$ cat src/rtl/block_pair_issuer.sv
`default_nettype none
// ============================================================================
// Module   : block_pair_issuer
// Brief    : Buffers block descriptors, pairs consecutive entries and issues
//            each pair on a valid/ready handshake to the layer scheduler.
//            Optional macro ISSUER_LENGTH_CHECK_EN drops zero-length pushes
//            and raises a sticky err_o.
// Revision : 1.0 - initial release
// ============================================================================

`ifndef FORWARD_FORWARD
`define FORWARD_FORWARD   2'b00
`endif
`ifndef FORWARD_BACKWARD
`define FORWARD_BACKWARD  2'b01
`endif
`ifndef BACKWARD_FORWARD
`define BACKWARD_FORWARD  2'b10
`endif
`ifndef BACKWARD_BACKWARD
`define BACKWARD_BACKWARD 2'b11
`endif

module block_pair_issuer #(
    parameter int DEPTH = 8,
    parameter int CNT_W = 16
) (
    input  logic                   clk_i,
    input  logic                   rst_ni,
    input  logic                   desc_valid_i,
    output logic                   desc_ready_o,
    input  logic                   desc_dir_i,
    input  logic [31:0]            desc_start_i,
    input  logic [31:0]            desc_length_i,
    input  logic                   flush_i,
    output logic [1:0]             block_type_o,
    output logic [31:0]            block0_start_o,
    output logic [31:0]            block1_start_o,
    output logic [31:0]            block0_length_o,
    output logic [31:0]            block1_length_o,
    output logic                   schedule_valid_o,
    input  logic                   schedule_ready_i,
    output logic [$clog2(DEPTH):0] fifo_count_o,
    output logic [CNT_W-1:0]       pairs_issued_o,
    output logic                   err_o
);

    localparam int                 c_ptr_w    = $clog2(DEPTH);
    localparam int                 c_cnt_w    = c_ptr_w + 1;
    localparam logic [c_cnt_w-1:0] c_full     = c_cnt_w'(DEPTH);
    localparam logic [0:0]         c_st_idle  = 1'b0;
    localparam logic [0:0]         c_st_issue = 1'b1;

    logic [0:0]         r_state;
    logic [0:0]         w_state_next;
    logic [c_ptr_w-1:0] r_wr_ptr;
    logic [c_ptr_w-1:0] r_rd_ptr;
    logic [c_ptr_w-1:0] w_rd_ptr1;
    logic [c_cnt_w-1:0] r_count;
    logic [c_cnt_w-1:0] w_pop_n;
    logic               r_mem_dir   [DEPTH];
    logic [31:0]        r_mem_start [DEPTH];
    logic [31:0]        r_mem_len   [DEPTH];
    logic               w_push_hs;
    logic               w_write;
    logic               w_pop2;
    logic               w_pop1;
    logic               w_dir0;
    logic               w_dir1;
    logic [1:0]         w_type;
    logic [1:0]         r_type;
    logic [31:0]        r_b0_start;
    logic [31:0]        r_b0_len;
    logic [31:0]        r_b1_start;
    logic [31:0]        r_b1_len;
    logic [CNT_W-1:0]   r_pairs;

    assign desc_ready_o = (r_count != c_full);
    assign w_push_hs    = desc_valid_i && desc_ready_o;

`ifdef ISSUER_LENGTH_CHECK_EN
    logic r_err;

    // Zero-length pushes complete the handshake but never reach storage.
    assign w_write = w_push_hs && (desc_length_i != 32'd0);

    always_ff @(posedge clk_i) begin
        if (!rst_ni) begin
            r_err <= 1'b0;
        end else if (w_push_hs && (desc_length_i == 32'd0)) begin
            r_err <= 1'b1;
        end
    end

    assign err_o = r_err;
`else
    assign w_write = w_push_hs;
    assign err_o   = 1'b0;
`endif

    assign w_pop2    = (r_state == c_st_idle) && (r_count >= c_cnt_w'(2));
    assign w_pop1    = (r_state == c_st_idle) && (r_count == c_cnt_w'(1)) && flush_i;
    assign w_pop_n   = w_pop2 ? c_cnt_w'(2) : (w_pop1 ? c_cnt_w'(1) : c_cnt_w'(0));
    assign w_rd_ptr1 = r_rd_ptr + c_ptr_w'(1);

    // A lone flushed descriptor is mirrored into block1 with its own direction.
    assign w_dir0 = r_mem_dir[r_rd_ptr];
    assign w_dir1 = w_pop2 ? r_mem_dir[w_rd_ptr1] : w_dir0;

    always_comb begin
        w_type = `FORWARD_FORWARD;
        case ({w_dir0, w_dir1})
            2'b00:   w_type = `FORWARD_FORWARD;
            2'b01:   w_type = `FORWARD_BACKWARD;
            2'b10:   w_type = `BACKWARD_FORWARD;
            default: w_type = `BACKWARD_BACKWARD;
        endcase
    end

    always_ff @(posedge clk_i) begin
        if (w_write) begin
            r_mem_dir[r_wr_ptr]   <= desc_dir_i;
            r_mem_start[r_wr_ptr] <= desc_start_i;
            r_mem_len[r_wr_ptr]   <= desc_length_i;
        end
    end

    always_ff @(posedge clk_i) begin
        if (!rst_ni) begin
            r_wr_ptr <= '0;
            r_rd_ptr <= '0;
            r_count  <= '0;
        end else begin
            if (w_write) begin
                r_wr_ptr <= r_wr_ptr + c_ptr_w'(1);
            end
            if (w_pop2) begin
                r_rd_ptr <= r_rd_ptr + c_ptr_w'(2);
            end else if (w_pop1) begin
                r_rd_ptr <= w_rd_ptr1;
            end
            r_count <= r_count + c_cnt_w'(w_write) - w_pop_n;
        end
    end

    always_ff @(posedge clk_i) begin
        if (!rst_ni) begin
            r_type     <= 2'b00;
            r_b0_start <= '0;
            r_b0_len   <= '0;
            r_b1_start <= '0;
            r_b1_len   <= '0;
        end else if (w_pop2 || w_pop1) begin
            r_type     <= w_type;
            r_b0_start <= r_mem_start[r_rd_ptr];
            r_b0_len   <= r_mem_len[r_rd_ptr];
            r_b1_start <= w_pop2 ? r_mem_start[w_rd_ptr1] : r_mem_start[r_rd_ptr];
            r_b1_len   <= w_pop2 ? r_mem_len[w_rd_ptr1] : 32'd0;
        end
    end

    always_ff @(posedge clk_i) begin
        if (!rst_ni) begin
            r_pairs <= '0;
        end else if ((r_state == c_st_issue) && schedule_ready_i) begin
            r_pairs <= r_pairs + 1'b1;
        end
    end

    always_ff @(posedge clk_i) begin
        if (!rst_ni) begin
            r_state <= c_st_idle;
        end else begin
            r_state <= w_state_next;
        end
    end

    always_comb begin
        w_state_next = r_state;
        case (r_state)
            c_st_idle: begin
                if (w_pop2 || w_pop1) begin
                    w_state_next = c_st_issue;
                end
            end
            default: begin
                if (schedule_ready_i) begin
                    w_state_next = c_st_idle;
                end
            end
        endcase
    end

    always_comb begin
        schedule_valid_o = (r_state == c_st_issue);
    end

    assign block_type_o    = r_type;
    assign block0_start_o  = r_b0_start;
    assign block0_length_o = r_b0_len;
    assign block1_start_o  = r_b1_start;
    assign block1_length_o = r_b1_len;
    assign fifo_count_o    = r_count;
    assign pairs_issued_o  = r_pairs;

endmodule

`default_nettype wire

$ cat config.mk
export PLATFORM = ihp-sg13g2
export DESIGN_NAME = block_pair_issuer
export DESIGN_NICKNAME = d
export VERILOG_FILES = /design/src/rtl/block_pair_issuer.sv
export SDC_FILE = /design/constraint.sdc
export NUM_CORES = 1
export LEC_CHECK = 0
export BUFFER_PORTS_ARGS = -buffer_cell sg13g2_buf_2
export CAP_MARGIN = 20
export CORE_UTILIZATION = 45
export CTS_BUF_LIST = sg13g2_buf_8
export DETAILED_ROUTE_END_ITERATION = 8
export PLACE_DENSITY = 0.65
export RECOVER_POWER = 100
export SLEW_MARGIN = 20
export SYNTH_ARGS = -nofsm -noshare
export SYNTH_HDL_FRONTEND = slang
export SYNTH_SLANG_ARGS = --single-unit
$ cat constraint.sdc
create_clock -name clk_i -period 1.3 [get_ports clk_i]
set_clock_uncertainty 0.05 [all_clocks]
set_input_delay 0.26 -clock clk_i [delete_from_list [all_inputs] [get_ports clk_i]]
set_output_delay 0.26 -clock clk_i [all_outputs]
set_load 0.03 [all_outputs]
Word-level counts from Yosys, hierarchy flattened
Memories as Yosys holds them, arrays and structs flattened. A register that Yosys moved wholly into a read port is not among the register bits.
Index checks and enable logic that the tools add are counted.

storage, ports and cells
  output and inout port bits = 153
  memories kept = 3
  flip-flop bits (word level) = 125
  RAM bits = 520
  bits of input ports = 70
  logic and storage cells = 50

memories
  name         words  width  read ports  clocked after Yosys merged registers in  write ports  line  source
  r_mem_len    8      32     2           1                                        1            63    logic [31:0] r_mem_len [DEPTH];
  r_mem_start  8      32     2           1                                        1            62    logic [31:0] r_mem_start [DEPTH];
  r_mem_dir    8      1      2           1                                        1            61    logic r_mem_dir [DEPTH];

cells by class
  equal/unequal tests = 4
  order comparisons = 1
  bitwise logic cells = 1
  reduce and logical (&&, ||, !) cells = 9
  add/subtract/negate cells = 6
  muxes and demuxes = 17

operators by type and width
  operator                                                                              number
  32-bit two-way mux                                                                    2
  3-bit two-way mux                                                                     6
  16-bit by 1-bit adder with 16-bit output (second input constant)                      1
  1-bit two-way mux                                                                     7
  3-bit by 1-bit adder with 3-bit output (second input constant)                        2
  2-bit one-hot mux with 3 select lines                                                 1
  1-bit logical AND                                                                     5
  4-bit by 1-bit adder with 4-bit output                                                1
  4-bit by 1-bit == test with 1-bit output (second input constant)                      1
  4-bit by 2-bit greater-or-equal comparator with 1-bit output (second input constant)  1
  4-bit inequality test (second input constant)                                         1
  4-bit by 2-bit subtractor with 4-bit output                                           1
  3-bit by 2-bit adder with 3-bit output (second input constant)                        1
  2-bit by 1-bit == test with 1-bit output (second input constant)                      1
  2-bit == test (second input constant)                                                 1
  2-bit logical NOT                                                                     1
  2-bit two-way mux                                                                     1
  2-bit nonzero test                                                                    1
  1-bit logical NOT                                                                     1
  1-bit logical OR                                                                      1
  1-bit inverter                                                                        1

Logic depth before layout (Yosys ltp)
  depth after elaboration = 7
  gate-level depth with buffers = 11
  depth with buffers taken out = 5

Worst setup path before layout
No wires, ideal clock.

  path kind = reg2reg
  from = register r_count[3] (netlist: fifo_count_o[3])
  to = memory r_mem_len[6][0]
  period minus slack after synthesis = 1.498 ns
  arrival time = 1.326 ns
  path slack = -0.198 ns
  stages on the path, launching flop included = 12
  path through = dfrbpq_1 -> buf_8 -> nor2b_2 -> a21o_1 -> buf_4 -> nand2b_1 -> buf_4 -> or3_1 -> buf_4 -> buf_16 -> buf_16 -> mux2_1

between the ends
  cells in the longest elaborated chain, start to end = 4

ends and longest elaborated chain
  what                                     line  source
  start, declared                          59    logic [c_cnt_w-1:0] r_count;
  start signal, assigned                   142   r_count <= r_count + c_cnt_w'(w_write) - w_pop_n;
  4-bit inequality test                    78    assign desc_ready_o = (r_count != c_full);
  1-bit logical AND                        79    assign w_push_hs = desc_valid_i && desc_ready_o;
  1-bit two-way mux                        121   if (w_write) begin
  1-bit two-way mux (not written as such)  124   r_mem_len[r_wr_ptr] <= desc_length_i;
  end, declared                            63

Every way passes these cells.

Final worst setup path
  from = register r_count[3] (netlist: fifo_count_o[3])
  to = memory r_mem_len[6][28]

Same word-level chain as after synthesis.

==> reports/metrics.cfg <==
[route]
total_vias_in_the_final_route=22064
detail-route-antenna-nets=0
post-route-drc-count=0
routedWlPerCell_um=35.8
top_routing_layer_in_use=Metal4
detailroute.wirelength.metal4_um=2490
drt_pre_antenna_iters=7
detail_route.iter0.violations=1044
vias_per_cell=6.12
routed-wl-metal3_um=58000
route.layer.metal2.wl_um=68700
wl_um=129000

[finish]
antenna_diode_instance_count=0
sequential_cell_area_um2=33300
area.growth.synth_to_final_pct=23.1
multi_input_area_um2=25700
drive_gt1_share_pct=19.1
finish.net_count=3660
fillCellCount=6883

[placed_design]
io_buffer_count=221
place_hpwl_um=97400
routabilityCongestion=0.495
pre_cts_ws_ns=-0.309

[sta]
finalSetupViolations=530
grt_setup_unrepaired=true
finalMaxSlewViolations=0
clock.fmax_mhz=692
worst_slack_ns=-0.145
timing_hold_violations_final=0
timing.final.crit_share_pct=111
slew_headroom_pct=89.7
fin_worst_hold_slack_ns=0.0645
tns_ns=-48.46
timing_worst_slew_pin_value_ns=0.258
fanout_violations=1
finalCriticalPeriod_ns=1.44

[clocking]
clkLatencyLatePin_ns=0.40
clock_sink_count=680
clk_path_buf_depth=3
clock_transition_at_the_registers_of_the_reported_paths_ns=0.04
number_of_levels_the_h_tree_was_split_into=4
tritoncts.num_buffers=103
cts_root_buffer=sg13g2_buf_8
clock_tree_from_tritoncts=done

[outcome]
failed_checks=max-fanout violations, negative setup slack
run_status=finished, violations left

[worst_setup_path]
cp-start-kind=flop
reg2reg_from=fifo_count_o[3]
critPathKind=reg2reg
critical_path_peak_fanout=8
r2r_setup_slack_ns=-0.14
setup.worst_path.end_class=flop
worst-endpoint-arrival_ns=1.67
required_ns=1.52
reg2reg_depth=8
rr_endpoint=r_mem_len[6][28]

[logic_synthesis]
ys_seq_elements=680
postSynth.topFlopCell=sg13g2_dfrbpq_1
syn_area_per_cell_um2=26.0
syn-instance-count=2412
synth.distinct_cells=34
ys_warn_count=1
synth-seq-area-share_pct=53.1
synth_area_um2=62800

[floorplan]
die-height_um=409
floorplan.initialDensity_pct=45.4
io-pin-count=223
rows=98
design.die.area_um2=167000
die_w_um=409
core_area_um2=138000
tap_cells=0

[global_route]
grtUsageTotal_pct=9.93
grt_antenna_before_repair=0
global_route_wire_length_before_repair_um=192000
grt.overflow.total=0
grt_start_max_net_pins=17
vias_in_the_first_global_route=23900

[power]
worst_ir_drop_vdd_mv=11.2
power_leakage_uw=4.42
power_per_cell_area_nw_per_um2=712

[hold_path]
min_path_type=in2reg
min_path_cells=2
timing.hold.worst_endpoint=r_mem_start[4][2]
worst_hold_startpoint=desc_start_i[2]

[flow_run]
drv.max_cap_violation_count=0

-- cells in the mapped netlist (10+ instances only) --
cell / count / area share [%]
sg13g2_buf_2: 69 / 1.0
sg13g2_xnor2_1: 10 / 0.23
sg13g2_buf_16: 25 / 1.8
sg13g2_nor2b_1: 14 / 0.20
sg13g2_dfrbpq_1: 680 / 53
sg13g2_xor2_1: 12 / 0.28
sg13g2_nand3_1: 14 / 0.20
sg13g2_a21oi_1: 116 / 1.7
sg13g2_a22oi_1: 41 / 0.71
sg13g2_o21ai_1: 94 / 1.4
sg13g2_buf_1: 129 / 1.5
sg13g2_nor2_1: 118 / 1.4
sg13g2_mux4_1: 249 / 15
sg13g2_buf_4: 26 / 0.60
sg13g2_nand2_1: 56 / 0.65
sg13g2_nor3_1: 48 / 0.69
sg13g2_and2_1: 44 / 0.64
sg13g2_mux2_1: 583 / 17
sg13g2_buf_8: 30 / 1.1
-- through the flow --
step                std cells  instance area, um2  util (%)  power, uW
global route             3603               77300      55.9      56800
global placement         3430               72300      52.3      42900
floorplan                3091               68200         -      40300
detailed placement       3430               72300      52.3      43200
CTS                      3575               76600      55.5      55100
finish                   3603               77300      55.9      55000
-- worst max path at each step --
| stage | end | cells after the start | start | slack (ns) |
|---|---|---|---|---|
| finish | r_mem_len[6][28] | 8 | fifo_count_o[3] | -0.14 |
| global route | r_mem_start[6][15] | 8 | fifo_count_o[3] | -0.21 |
| CTS | r_mem_len[6][2] | 8 | fifo_count_o[3] | -0.16 |
| detailed placement | r_mem_len[7][28] | 9 | desc_valid_i | -0.31 |
| global placement | r_mem_start[7][26] | 9 | desc_valid_i | -0.31 |
| floorplan | r_mem_len[6][0] | 11 | fifo_count_o[3] | -0.12 |
-- metal layers --
layer,vias to the layer above,track usage [%]
Metal1,11447,-
Metal2,10276,24.1
Metal3,341,16.2
Metal4,0,0.0826
Metal5,-,0
-- report_power, final --
part / switching [uW] / internal [uW]
sequential: 1720 / 32700
combinational: 3560 / 5250
clock: 5380 / 6400
-- state kept, by name (all words and copies together), names as in the netlist, named ones only --
signal,flops
block1_length_o,32
r_mem_start,256
schedule_valid_o,1
r_rd_ptr,3
pairs_issued_o,16
r_mem_dir,8
r_mem_len,256
block0_start_o,32
block_type_o,2
block1_start_o,32
block0_length_o,32
r_wr_ptr,3
fifo_count_o,4
-- layout by cell type (no fill, tap or decap), types with 18 or more instances in the layout --
| master | instances |
|---|---|
| sg13g2_tiehi | 680 |
| sg13g2_dfrbpq_1 | 675 |
| sg13g2_mux2_1 | 583 |
| sg13g2_buf_2 | 307 |
| sg13g2_buf_8 | 259 |
| sg13g2_mux4_1 | 249 |
| sg13g2_nor2_1 | 116 |
| sg13g2_a21oi_1 | 111 |
| sg13g2_buf_1 | 106 |
| sg13g2_o21ai_1 | 94 |
| sg13g2_buf_16 | 62 |
| sg13g2_nand2_1 | 55 |
| sg13g2_nor3_1 | 47 |
| sg13g2_and2_1 | 43 |
| sg13g2_a22oi_1 | 41 |
| sg13g2_buf_4 | 34 |
| sg13g2_dlygate4sd3_1 | 18 |
-- worst max-delay path: stages (launching register included) --
cell             delay (ns)
sg13g2_dfrbpq_2        0.18
sg13g2_nor2b_2         0.09
sg13g2_a21o_2          0.17
sg13g2_nand2b_2        0.14
sg13g2_buf_2           0.09
sg13g2_or3_2           0.24
sg13g2_buf_16          0.13
sg13g2_buf_16          0.09
sg13g2_mux2_1          0.13
-- final cells by class --
type / instances / share of cell area (%)
Multi-Input combinational cell: 1442 / 33.2
Inverter: 9 / 0.0634
Tie cell: 681 / 6.39
Sequential cell: 680 / 43.1
Clock inverter: 5 / 0.0423
Timing Repair Buffer: 673 / 13.7
Clock buffer: 113 / 3.45
-- repair_timing --
| item | in CTS | in global routing |
|---|---|---|
| hold endpoints to repair | 12 | 46 |
| setup buffers | 26 | 14 |
| gates resized for setup | 134 | 29 |
| hold buffers | 3 | 15 |
| setup endpoints to repair | 652 | 651 |
| pin swaps | 16 | 4 |
-- logic make-up after synthesis --
kind of cell           Yosys count  synth area share [%]
multiplexers                   832                  32.0
flip-flops                     680                  53.1
AND/OR/NAND/NOR                322                  4.27
buffers and inverters          288                  6.10
AO/OA/AOI/OAI                  266                  4.07
XOR/XNOR                        22                 0.509
other                            2                0.0231
Note: power is estimated with default switching activity, not from simulation.
